[config.mk]
export PLATFORM = ihp-sg13g2
export DESIGN_NAME = alu_cmd_sequencer
export DESIGN_NICKNAME = d
export VERILOG_FILES = /design/src/rtl/alu_pkg.sv /design/src/rtl/alu_cmd_fifo.sv /design/src/rtl/alu_cmd_sequencer.sv
export SDC_FILE = /design/constraint.sdc
export NUM_CORES = 1
export LEC_CHECK = 0
export BUFFER_PORTS_ARGS = -buffer_cell sg13g2_buf_2
export CAP_MARGIN = 5
export CORE_MARGIN = 24
export CORE_UTILIZATION = 52
export CTS_BUF_LIST = sg13g2_buf_4 sg13g2_buf_8
export DETAILED_ROUTE_END_ITERATION = 6
export PLACE_DENSITY = 0.77
export SLEW_MARGIN = 30
export SYNTH_ARGS = -nofsm -noshare
export SYNTH_HDL_FRONTEND = slang
export SYNTH_SLANG_ARGS = --single-unit
[constraint.sdc]
create_clock -name clk -period 0.9 [get_ports clk]
set_clock_uncertainty 0.05 [all_clocks]
set_input_delay 0.045 -clock clk [delete_from_list [all_inputs] [get_ports clk]]
set_output_delay 0.045 -clock clk [all_outputs]
set_load 0.02 [all_outputs]
[src/rtl/alu_pkg.sv]
// Shared command/entry definitions for the ALU command sequencer and its FIFO.
package alu_pkg;

  localparam int unsigned CMD_W = 5;
  localparam int unsigned REP_W = 2;

  localparam int unsigned B_SEL_BIT = 4;
  localparam int unsigned OP_MSB    = 3;
  localparam int unsigned OP_LSB    = 0;

  typedef struct packed {
    logic [REP_W-1:0] rep;
    logic [CMD_W-1:0] cmd;
  } alu_entry_t;

  localparam int unsigned ENTRY_W = $bits(alu_entry_t);

  function automatic alu_entry_t mk_entry(input logic [CMD_W-1:0] cmd,
                                          input logic [REP_W-1:0] rep);
    alu_entry_t e;
    e.rep = rep;
    e.cmd = cmd;
    return e;
  endfunction

endpackage

[src/rtl/alu_cmd_fifo.sv]
// Synchronous FIFO of command entries; head is read combinationally, push/pop take effect at the edge.
import alu_pkg::*;

module alu_cmd_fifo #(
  parameter int unsigned DEPTH = 4,
  parameter int unsigned CNT_W = 3
) (
  input  logic             clk,
  input  logic             rst,
  input  logic             i_push,
  input  alu_entry_t       i_data,
  input  logic             i_pop,
  output alu_entry_t       o_head,
  output logic [CNT_W-1:0] o_count,
  output logic             o_full,
  output logic             o_empty
);

  localparam int unsigned PTR_W = (DEPTH > 1) ? $clog2(DEPTH) : 1;

  alu_entry_t       r_mem [DEPTH];
  logic [PTR_W-1:0] r_wr_ptr;
  logic [PTR_W-1:0] r_rd_ptr;
  logic [CNT_W-1:0] r_count;

  logic w_do_push;
  logic w_do_pop;

  assign o_full    = (r_count == CNT_W'(DEPTH));
  assign o_empty   = (r_count == '0);
  assign o_count   = r_count;
  assign o_head    = r_mem[r_rd_ptr];
  assign w_do_push = i_push && !o_full;
  assign w_do_pop  = i_pop && !o_empty;

  always_ff @(posedge clk) begin
    if (w_do_push && !rst) begin
      r_mem[r_wr_ptr] <= i_data;
    end
  end

  // Pointers are exactly log2(DEPTH) wide, so wrap is the natural overflow.
  always_ff @(posedge clk) begin
    if (rst) begin
      r_wr_ptr <= '0;
      r_rd_ptr <= '0;
      r_count  <= '0;
    end else begin
      if (w_do_push) begin
        r_wr_ptr <= r_wr_ptr + PTR_W'(1);
      end
      if (w_do_pop) begin
        r_rd_ptr <= r_rd_ptr + PTR_W'(1);
      end
      if (w_do_push && !w_do_pop) begin
        r_count <= r_count + CNT_W'(1);
      end else if (w_do_pop && !w_do_push) begin
        r_count <= r_count - CNT_W'(1);
      end
    end
  end

endmodule

[src/rtl/alu_cmd_sequencer.sv]
// Queues host ALU commands with repeat counts and issues one cmd/noOp pair per clock to the decoder.
import alu_pkg::*;

module alu_cmd_sequencer #(
  parameter int unsigned DEPTH = 4,
  parameter int unsigned CNT_W = 3
) (
  input  logic             clk,
  input  logic             rst,
  input  logic             halt,
  input  logic             in_valid,
  output logic             in_ready,
  input  logic [CMD_W-1:0] in_cmd,
  input  logic [REP_W-1:0] in_rep,
  output logic [CMD_W-1:0] cmd,
  output logic             noOp,
  output logic             busy,
  output logic [CNT_W-1:0] count
);

  typedef enum logic [1:0] {
    ACT_HOLD,
    ACT_REPEAT,
    ACT_POP,
    ACT_IDLE
  } act_e;

  logic [CMD_W-1:0] r_cmd;
  logic [REP_W-1:0] r_left;
  logic             r_noop;

  act_e             w_act;
  logic [CMD_W-1:0] w_cmd_nxt;
  logic [REP_W-1:0] w_left_nxt;
  logic             w_noop_nxt;
  logic             w_pop;
  logic             w_push;
  logic             w_full;
  logic             w_empty;
  alu_entry_t       w_head;
  alu_entry_t       w_in_entry;
  logic [CNT_W-1:0] w_count;

  assign w_in_entry = mk_entry(in_cmd, in_rep);
  assign w_push     = in_valid && !w_full;

  alu_cmd_fifo #(
    .DEPTH (DEPTH),
    .CNT_W (CNT_W)
  ) u_fifo (
    .clk     (clk),
    .rst     (rst),
    .i_push  (w_push),
    .i_data  (w_in_entry),
    .i_pop   (w_pop),
    .o_head  (w_head),
    .o_count (w_count),
    .o_full  (w_full),
    .o_empty (w_empty)
  );

  always_comb begin
    w_act = ACT_IDLE;
    if (halt) begin
      w_act = ACT_HOLD;
    end else if (r_left != '0) begin
      w_act = ACT_REPEAT;
    end else if (!w_empty) begin
      w_act = ACT_POP;
    end
  end

  // Halt leaves cmd/left untouched so the interrupted command resumes with exactly what it owed.
  always_comb begin
    w_cmd_nxt  = r_cmd;
    w_left_nxt = r_left;
    w_noop_nxt = 1'b1;
    w_pop      = 1'b0;
    unique case (w_act)
      ACT_HOLD: begin
        w_noop_nxt = 1'b1;
      end
      ACT_REPEAT: begin
        w_noop_nxt = 1'b0;
        w_left_nxt = r_left - REP_W'(1);
      end
      ACT_POP: begin
        w_pop      = 1'b1;
        w_noop_nxt = 1'b0;
        w_cmd_nxt  = w_head.cmd;
        w_left_nxt = w_head.rep;
      end
      ACT_IDLE: begin
        w_noop_nxt = 1'b1;
        w_cmd_nxt  = '0;
      end
      default: begin
        w_noop_nxt = 1'b1;
      end
    endcase
  end

  always_ff @(posedge clk) begin
    if (rst) begin
      r_cmd  <= '0;
      r_left <= '0;
      r_noop <= 1'b1;
    end else begin
      r_cmd  <= w_cmd_nxt;
      r_left <= w_left_nxt;
      r_noop <= w_noop_nxt;
    end
  end

  assign cmd      = r_cmd;
  assign noOp     = r_noop;
  assign count    = w_count;
  assign in_ready = !w_full;
  assign busy     = !w_empty || (r_left != '0) || !r_noop;

endmodule

==> results of run 1 <==
## worst max path at each step
stage / from / to / slack [ns] / cells after the start
floorplan: u_fifo.o_count[2] / u_fifo.r_mem[3][0] / -0.11 / 5
global placement: r_left[1] / cmd[3] / -0.07 / 5
detailed placement: r_left[0] / u_fifo.o_count[2] / -0.08 / 4
CTS: u_fifo.o_count[0] / u_fifo.r_mem[2][3] / -0.09 / 5
global route: u_fifo.o_count[0] / u_fifo.r_mem[2][3] / -0.14 / 5
finish: u_fifo.o_count[0] / u_fifo.r_mem[2][3] / -0.08 / 5
## critical path, delay by kind of cell (launching register included)
kind,cells,cell delay (ns)
DFF,1,0.21
buffers and inverters,1,0.15
and+or+nand+nor,2,0.22
muxes,1,0.14
AOI/OAI and AO/OA,1,0.09
## layer usage
| layer | up-vias | part of all wire, % |
|---|---|---|
| Metal4 | 0 | 1.9 |
| Metal1 | 811 | - |
| Metal2 | 628 | 56 |
| Metal3 | 21 | 42 |
| Metal5 | - | 0 |
## stage by stage
step | instance area [sq um] | worst slack [ns] | cells | util, % | TNS [ns]
after floorplan | 4150 | -0.112 | 204 | - | -1.20
after global placement | 4520 | -0.0684 | 249 | 63.6 | -0.798
after detailed placement | 4520 | -0.0831 | 249 | 63.6 | -1.77
after CTS | 4920 | -0.0908 | 278 | 69.3 | -2.30
after global routing | 4960 | -0.144 | 280 | 69.8 | -4.42
final | 4960 | -0.0813 | 280 | 69.8 | -2.11
## sequential cells by signal (all words and copies together) (netlist names), named ones only
register         count
u_fifo.r_rd_ptr      2
u_fifo.o_count       3
u_fifo.r_mem        28
r_left               2
u_fifo.r_wr_ptr      2
cmd                  5
noOp                 1
## Yosys cell counts (2+ instances only)
library cell	number
buf_2	2
o21ai_1	4
inv_1	3
buf_1	2
mux4_1	7
and2_1	2
nor3_1	3
buf_8	2
nor2_2	2
dfrbpq_1	45
nand2_1	4
or3_1	2
mux2_1	28
nand3_1	7
a21oi_1	6
a22oi_1	5
nor2_1	15
nand2_2	2
xnor2_1	2
## repair_timing
action	4_1_cts	5_1_grt
pin swaps	11	5
endpoints found under the setup margin	40	44
hold buffers	9	0
gates resized for setup	10	2
setup buffers	5	2
endpoints found under the hold margin	33	0
## final cells by class
type | count | area share [%]
Multi-Input combinational cell | 102 | 29.6
Tie cell | 45 | 6.59
Inverter | 4 | 0.549
Sequential cell | 45 | 44.6
Clock buffer | 9 | 2.63
Timing Repair Buffer | 69 | 15.3
Clock inverter | 6 | 0.659
## cell usage in the layout (no fill, tap or decap), drive strengths merged, types with 6 or more instances in the layout
cell          n
mux4          7
nand3         7
buf          69
inv          10
a21oi         7
nand2         6
tiehi        45
nor2         17
dfrbpq       45
mux2         29
dlygate4sd3   9
## where the power goes
part           internal [mW]  switching [mW]
Sequential              3.21           0.144
Clock                  0.388           0.442
Combinational          0.420           0.248
Total                   4.02           0.834
## cells by family after synthesis
family	synth area share (%)
xor+xnor	1.14
mux	20.8
compound gates	4.50
other cells	0.190
flops	57.6
simple gates	11.4
buf+inv	4.36
==> flow_metrics.tcl, run 1 <==
set metrics [dict create \
    status "complete, but fails checks" \
    violations "negative setup slack" \
    cp.required_ns 0.97 \
    max_stage_delay_ns 0.21 \
    tritoncts "done" \
    max-slew-margin-rel_pct 92.8 \
    numPortBuffers 21 \
    clockRootBuffer "buf_4" \
    start_util_pct 53.8 \
    die_x_um 134 \
    yosys-top-cells-area "dfrbpq_1 58%, mux2_1 13%, mux4_1 7.0%" \
    wl_metal2_mm 3.62 \
    regArea_sq_um 2210 \
    path_cells "nor2_2, a21oi_2, nand4_1, buf_4, mux2_1" \
    cts_sinks 45 \
    hold_end "r_left[0]" \
    finalHoldViolCount 0 \
    grt_antenna_before_repair 0 \
    grtUsageTotal_pct 5.23 \
    syn_avg_cell_area_sq_um 23.9 \
    core.rowCount 22 \
    dr.pass1.iters 4 \
    power_mw 4.85 \
    grt_pass1_wl_mm 10.0 \
    max_clock_freq_ghz 1.02 \
    r2r-end "u_fifo.r_mem[2][3]" \
    p_leak_nw 166 \
    fin_ws_ns -0.0813 \
    multi_input_area_sq_um 1470 \
    crit_type "flop to flop" \
    area_growth_pct 29.6 \
    timing.rr.start "u_fifo.o_count[0]" \
    maxCapViolCount 0 \
    clk_pin_slew_ns 0.05 \
    die_area_sq_um 17900 \
    clk_latency_ns 0.23 \
    min_period_ns 0.981 \
    ys_seq_area_share_pct 57.6 \
    hold_depth 3 \
    post-route-period-util_pct 109 \
    pin_count 22 \
    critPathSlowestCell "dfrbpq_2" \
    grt_use_metal2_pct 13.1 \
    metal3_usage_pct 8.30 \
    cp-start-kind "flop" \
    fillers 328 \
    fin_nets 287 \
    worstHoldStart "halt" \
    cts_buffers 9 \
    hold_class "primary input to flop" \
    worst_hold_slack_ns 0.0213 \
    wirelength_mm 6.48 \
    drv_slew 0 \
    synth_flop_cell "dfrbpq_1" \
    cts.htree.levels 3 \
    drc 0 \
    powerDensity_nw_per_um2 979 \
    grt_pass1_vias 1582 \
    wl_metal4_um 124 \
    metal3_wirelength_mm 2.73 \
    core_sq_um 7110 \
    die_y_um 134 \
    yosysTopAreaCell "dfrbpq_1" \
    drtAntennaViolNets 0 \
    post-synth-top-area-fraction_pct 57.6 \
    crit_path_end_kind "flop" \
    grt_overflow 0 \
    taps 0 \
    reg2reg_slack_ns -0.08 \
    r2r_cells 5 \
    synth_seq_cells 45 \
    tightest_slew_ns 0.180 \
    wl_per_cell_um 23.1 \
    synthCells 160 \
    setup_viol 40 \
    grt_max_degree 9 \
    via_count 1460 \
    hpwl_mm 4.84 \
    drv_fanout 0 \
    synthesis.area_sq_um 3820 \
    ys_types 36 \
    clockBufferDepth 2 \
    peakVddDrop_v 0.00825 \
    vias_per_cell 5.21 \
    cp_max_fo 4 \
    cp.arrival_ns 1.05 \
    drt_iter0_drc 91 \
    globalplace.congestion 0.505 \
    layout-drive-gt1-share_pct 23.9 \
    grt-busiest-layer "Metal2" \
    diodes 0 \
    gr-usage-metal4_pct 0.130 \
    ys_warn_count 1 \
    grt_setup_unrepaired "true" \
]
Power figures use the tool's default switching activity.
==> run 2, diff against run 1 <==
CTS_BUF_LIST = sg13g2_buf_4   (was sg13g2_buf_4 sg13g2_buf_8)
REMOVE_ABC_BUFFERS = 1   (was not set)
==> run 2 against run 1 <==
  * The run still ends with negative setup slack unresolved
  * Non-clock buffer count is 4 higher
  * Cell count increased by 0.36%
  * Sequential power is essentially flat
  * Sequential share of layout area fell by 1.1 points
  * Global-route usage is essentially flat
  * Total power shrank 0.12%
  * First-iteration DRC count shrank 38%
  * Utilization grew 1.9 points
  * Critical path depth unchanged
  * Routed wire length decreased by 1.1%
  * Largest power group unchanged
  * Highest routed layer unchanged
==> flow_metrics.tcl, run 2 (synthesized netlist as in run 1, its figures left out) <==
set metrics [dict create \
    fin_nets 291 \
    largest_reg_flops 28 \
    die_area_sq_um 17900 \
    crit_path_end_kind "flop" \
    dr.pass1.iters 4 \
    tritoncts "done" \
    diodes 0 \
    wirelength_mm 6.40 \
    placed_area_sq_um 4480 \
    grt_max_degree 9 \
    die_x_um 134 \
    max-slew-margin-rel_pct 92.5 \
    cts_buffers 9 \
    clk_latency_ns 0.22 \
    drv_fanout 0 \
    drtAntennaViolNets 0 \
    final_cell_mix "45 x tiehi, 40 x dfrbpq_1, 28 x mux2_1, 26 x buf_2, 24 x buf_1" \
    wl_per_cell_um 22.8 \
    tightest_slew_ns 0.189 \
    pin_count 22 \
    hpwl_mm 4.58 \
    grt_pass1_vias 1639 \
    clockBufferDepth 2 \
    post-route-cell-area_sq_um 5090 \
    cp.required_ns 0.96 \
    via_count 1470 \
    p_leak_nw 166 \
    start_util_pct 53.8 \
    core.rowCount 22 \
    cts_sinks 45 \
    status "complete, but fails checks" \
    layout-drive-gt1-share_pct 26.3 \
    peakVddDrop_v 0.00531 \
    powerDensity_nw_per_um2 952 \
    fin_ws_ns -0.112 \
    min_period_ns 1.01 \
    numPortBuffers 21 \
    taps 0 \
    core_sq_um 7110 \
    globalplace.congestion 0.521 \
    cp_max_fo 6 \
    fin_util_pct 71.7 \
    clk_pin_slew_ns 0.05 \
    grtUsageTotal_pct 5.19 \
    crit_type "flop to flop" \
    finalHoldViolCount 0 \
    drt_iter0_drc 56 \
    grt_antenna_before_repair 0 \
    grt_overflow 0 \
    cp.arrival_ns 1.07 \
    post-route-period-util_pct 112 \
    setup_viol 43 \
    max_clock_freq_ghz 0.988 \
    drv_slew 0 \
    drc 0 \
    grt_setup_unrepaired "true" \
    hold_class "primary input to flop" \
    violations "negative setup slack" \
    cts.htree.levels 3 \
    die_y_um 134 \
    area_growth_pct 33.1 \
    maxCapViolCount 0 \
    final_common_cell "tiehi" \
    clockRootBuffer "buf_4" \
    grt_pass1_wl_mm 10.3 \
    top_register "u_fifo.r_mem" \
    vias_per_cell 5.23 \
    cp-start-kind "flop" \
]
==> run 2: cell types whose count changed in the layout (fill, tap and decap cells not counted), moves of 3 or more <==
cell / previous run / this run
buf_2: 29 / 26
buf_8: 5 / 14
buf_4: 15 / 10
buf_1: 20 / 24
inv_1: 9 / 6
==> run 2: timing repair <==
item	in CTS	in global routing
cloned	0	0
setup endpoints to repair	43	46
setup buffers	18	4
resized for setup	17	12
pin swaps	20	8
hold endpoints to repair	29	0
hold buffers	8	0
==> run 2: critical path, stage by stage, from the launching register on <==
cell	delay [ns]
dfrbpq_2	0.21
buf_1	0.08
a21oi_2	0.10
nand4_1	0.16
buf_4	0.16
mux2_1	0.15
==> run 2: area by class of cell <==
type	count	area [sq um]
clock buffer	9	131
clock inverter	3	16.3
fill	292	2010
inverter	4	27.2
multi-input combinational	102	1490
sequential	45	2210
tie	45	327
timing repair buffer	73	885
==> run 2: per-stage QoR <==
step	worst slack, ns	std cells	TNS (ns)	hold WS (ns)	total power [mW]
after global placement	-0.106	245	-1.27	0.214	3.96
after global routing	-0.143	281	-4.69	0.0377	5.04
after detailed placement	-0.135	245	-2.25	0.209	3.97
final	-0.112	281	-2.93	0.0453	4.85
after floorplan	-0.359	196	-5.44	0.0477	3.77
after CTS	-0.0976	281	-1.97	0.0315	4.85
==> run 2: final timing paths <==
path | start | end | slack (ns) | depth (start not counted)
max | u_fifo.o_count[2] | u_fifo.r_mem[2][1] | -0.11 | 5
min | halt | r_left[1] | 0.05 | 3
max reg2reg | u_fifo.o_count[2] | u_fifo.r_mem[2][1] | -0.11 | 5
min reg2reg | u_fifo.r_mem[3][2] | u_fifo.r_mem[3][2] | 0.27 | 1
==> run 2: routing by layer <==
layer / wire length [um] / part of all wire, % / vias up / global-route usage [%]
Metal2: 3510 / 55 / 640 / 12.9
Metal1: - / - / 813 / -
Metal5: 0 / 0 / - / 0
Metal3: 2820 / 44 / 17 / 8.32
Metal4: 72 / 1.1 / 0 / 0.104
==> run 2: power breakdown <==
part | internal (mW) | switching (mW) | total, mW
registers | 3.21 | 0.140 | 3.35
clock network | 0.377 | 0.419 | 0.797
logic | 0.440 | 0.258 | 0.697
==> run 3, diff against run 2 <==
CORE_ASPECT_RATIO = 1.75   (was not set)
==> run 3 against run 2 <==
  * Via count is 2.8% higher
  * Non-clock buffer count is 5 lower
  * First-iteration DRC count is 140% higher
  * The flow still finishes with violations (negative setup slack)
  * Register-to-register slack better by 0.02 ns
  * Worst hold slack better by 0.012 ns
  * Routed wire length is 5.5% higher
  * Cell area is 1.6% lower
  * Critical endpoint is now u_fifo.r_mem[3][5]
  * Sequential share of layout area is 0.73 points higher
==> flow_metrics.tcl, run 3 (synthesized netlist as in run 1, its figures left out) <==
set metrics [dict create \
    status "complete, but fails checks" \
    violations "negative setup slack" \
    grtUsageTotal_pct 5.50 \
    maxCapViolCount 0 \
    grt_overflow 0 \
    clockRootBuffer "buf_4" \
    diodes 0 \
    tightest_slew_ns 0.206 \
    hpwl_mm 4.95 \
    worst_hold_slack_ns 0.0574 \
    wl_per_cell_um 24.5 \
    hold_depth 3 \
    cts.htree.levels 3 \
    placed_area_sq_um 4460 \
    vias_per_cell 5.47 \
    final_cell_mix "45 x tiehi, 39 x dfrbpq_1, 29 x buf_2, 28 x mux2_1, 19 x buf_1" \
    path_cells "buf_1, a21oi_2, and4_1, buf_8, mux2_1" \
    wl_metal4_um 154 \
    drv_slew 0 \
    peakVddDrop_v 0.00886 \
    grt_pass1_vias 1519 \
    clockBufferDepth 2 \
    cts_buffers 9 \
    largest_reg_flops 28 \
    post-route-cell-area_sq_um 5010 \
    post-route-period-util_pct 110 \
    via_count 1511 \
    die_x_um 113 \
    critPathSlowestCell "dfrbpq_2" \
    crit_type "flop to flop" \
    fillers 322 \
    grt_setup_unrepaired "true" \
    tritoncts "done" \
    wirelength_mm 6.76 \
    clk_latency_ns 0.23 \
    max_clock_freq_ghz 1.01 \
    setup_viol 38 \
    cp-start-kind "flop" \
    cp.required_ns 0.96 \
    metal3_wirelength_mm 2.50 \
    drv_fanout 0 \
    min_period_ns 0.988 \
    die_area_sq_um 18200 \
    hold_class "primary input to flop" \
    core.rowCount 29 \
    start_util_pct 53.8 \
    clk_pin_slew_ns 0.04 \
    drc 0 \
    cp_max_fo 7 \
    taps 0 \
    wl_metal2_mm 4.10 \
    globalplace.congestion 0.525 \
    cts_sinks 45 \
    top_register "u_fifo.r_mem" \
    crit_path_end_kind "flop" \
    layout-drive-gt1-share_pct 28.3 \
    pin_count 22 \
    r2r_cells 5 \
    fin_ws_ns -0.0876 \
    powerDensity_nw_per_um2 969 \
    post-place-ws_ns -0.0931 \
    fin_nets 286 \
    final_common_cell "tiehi" \
    grt_pass1_wl_mm 10.5 \
    cp.arrival_ns 1.05 \
    max-slew-margin-rel_pct 91.8 \
    grt_max_degree 9 \
    max_stage_delay_ns 0.19 \
    dr.pass1.iters 4 \
    core_sq_um 7100 \
    numPortBuffers 21 \
    area_growth_pct 31.0 \
    drtAntennaViolNets 0 \
    grt_antenna_before_repair 0 \
    power_mw 4.86 \
    fin_tns_setup_ns -1.93 \
    finalHoldViolCount 0 \
    drt_iter0_drc 135 \
    p_leak_nw 166 \
    die_y_um 161 \
]
[run 3: cell types whose count changed in the layout (fill, tap and decap cells not counted), sizes merged]
cell and delta:
dlygate4sd3 -1, buf -4
[run 3: layout make-up]
cell class                 count  area, sq um  area share [%]
sequential                    45         2220            44.2
multi-input combinational    102         1500            29.9
timing repair buffer          68          795            15.9
tie                           45          327            6.52
clock buffer                   9          131            2.61
inverter                       4         29.0           0.579
clock inverter                 3         16.3           0.326
[run 3: final timing paths]
check | start | endpoint | slack [ns]
setup / recovery | u_fifo.o_count[2] | u_fifo.r_mem[3][5] | -0.09
hold / removal | rst | noOp | 0.06
setup reg to reg | u_fifo.o_count[2] | u_fifo.r_mem[3][5] | -0.09
hold reg to reg | u_fifo.r_mem[2][2] | u_fifo.r_mem[2][2] | 0.27
[run 3: where the power goes]
part	switching (mW)	internal (mW)
Clock	0.422	0.377
Combinational	0.263	0.434
Sequential	0.146	3.22
Total	0.831	4.03
[run 3: per-layer routing]
| layer | share of wire [%] | global-route usage (%) |
|---|---|---|
| Metal4 | 2.3 | 0 |
| Metal5 | 0 | 0 |
| Metal2 | 61 | 15.8 |
| Metal3 | 37 | 7.13 |
[run 3: critical path, delay by kind of cell, from the launching register on]
| family | cells | cell delay, ns |
|---|---|---|
| flip-flops | 1 | 0.19 |
| AND/OR/NAND/NOR | 1 | 0.18 |
| multiplexers | 1 | 0.16 |
| AO/OA/AOI/OAI | 1 | 0.10 |
| buffers and inverters | 2 | 0.19 |
[run 3: through the flow]
step                utilization (%)  std cells
finish                         70.5        276
global route                   70.5        276
CTS                            69.5        276
detailed placement             62.8        244
global placement               62.8        244
floorplan                         -        196
[run 3: what timing repair did]
| action | 4_1_cts | 5_1_grt |
|---|---|---|
| pin swaps | 15 | 16 |
| hold buffers | 7 | 0 |
| setup endpoints to repair | 44 | 48 |
| resized for setup | 19 | 14 |
| hold endpoints to repair | 26 | 0 |
| setup buffers | 13 | 6 |
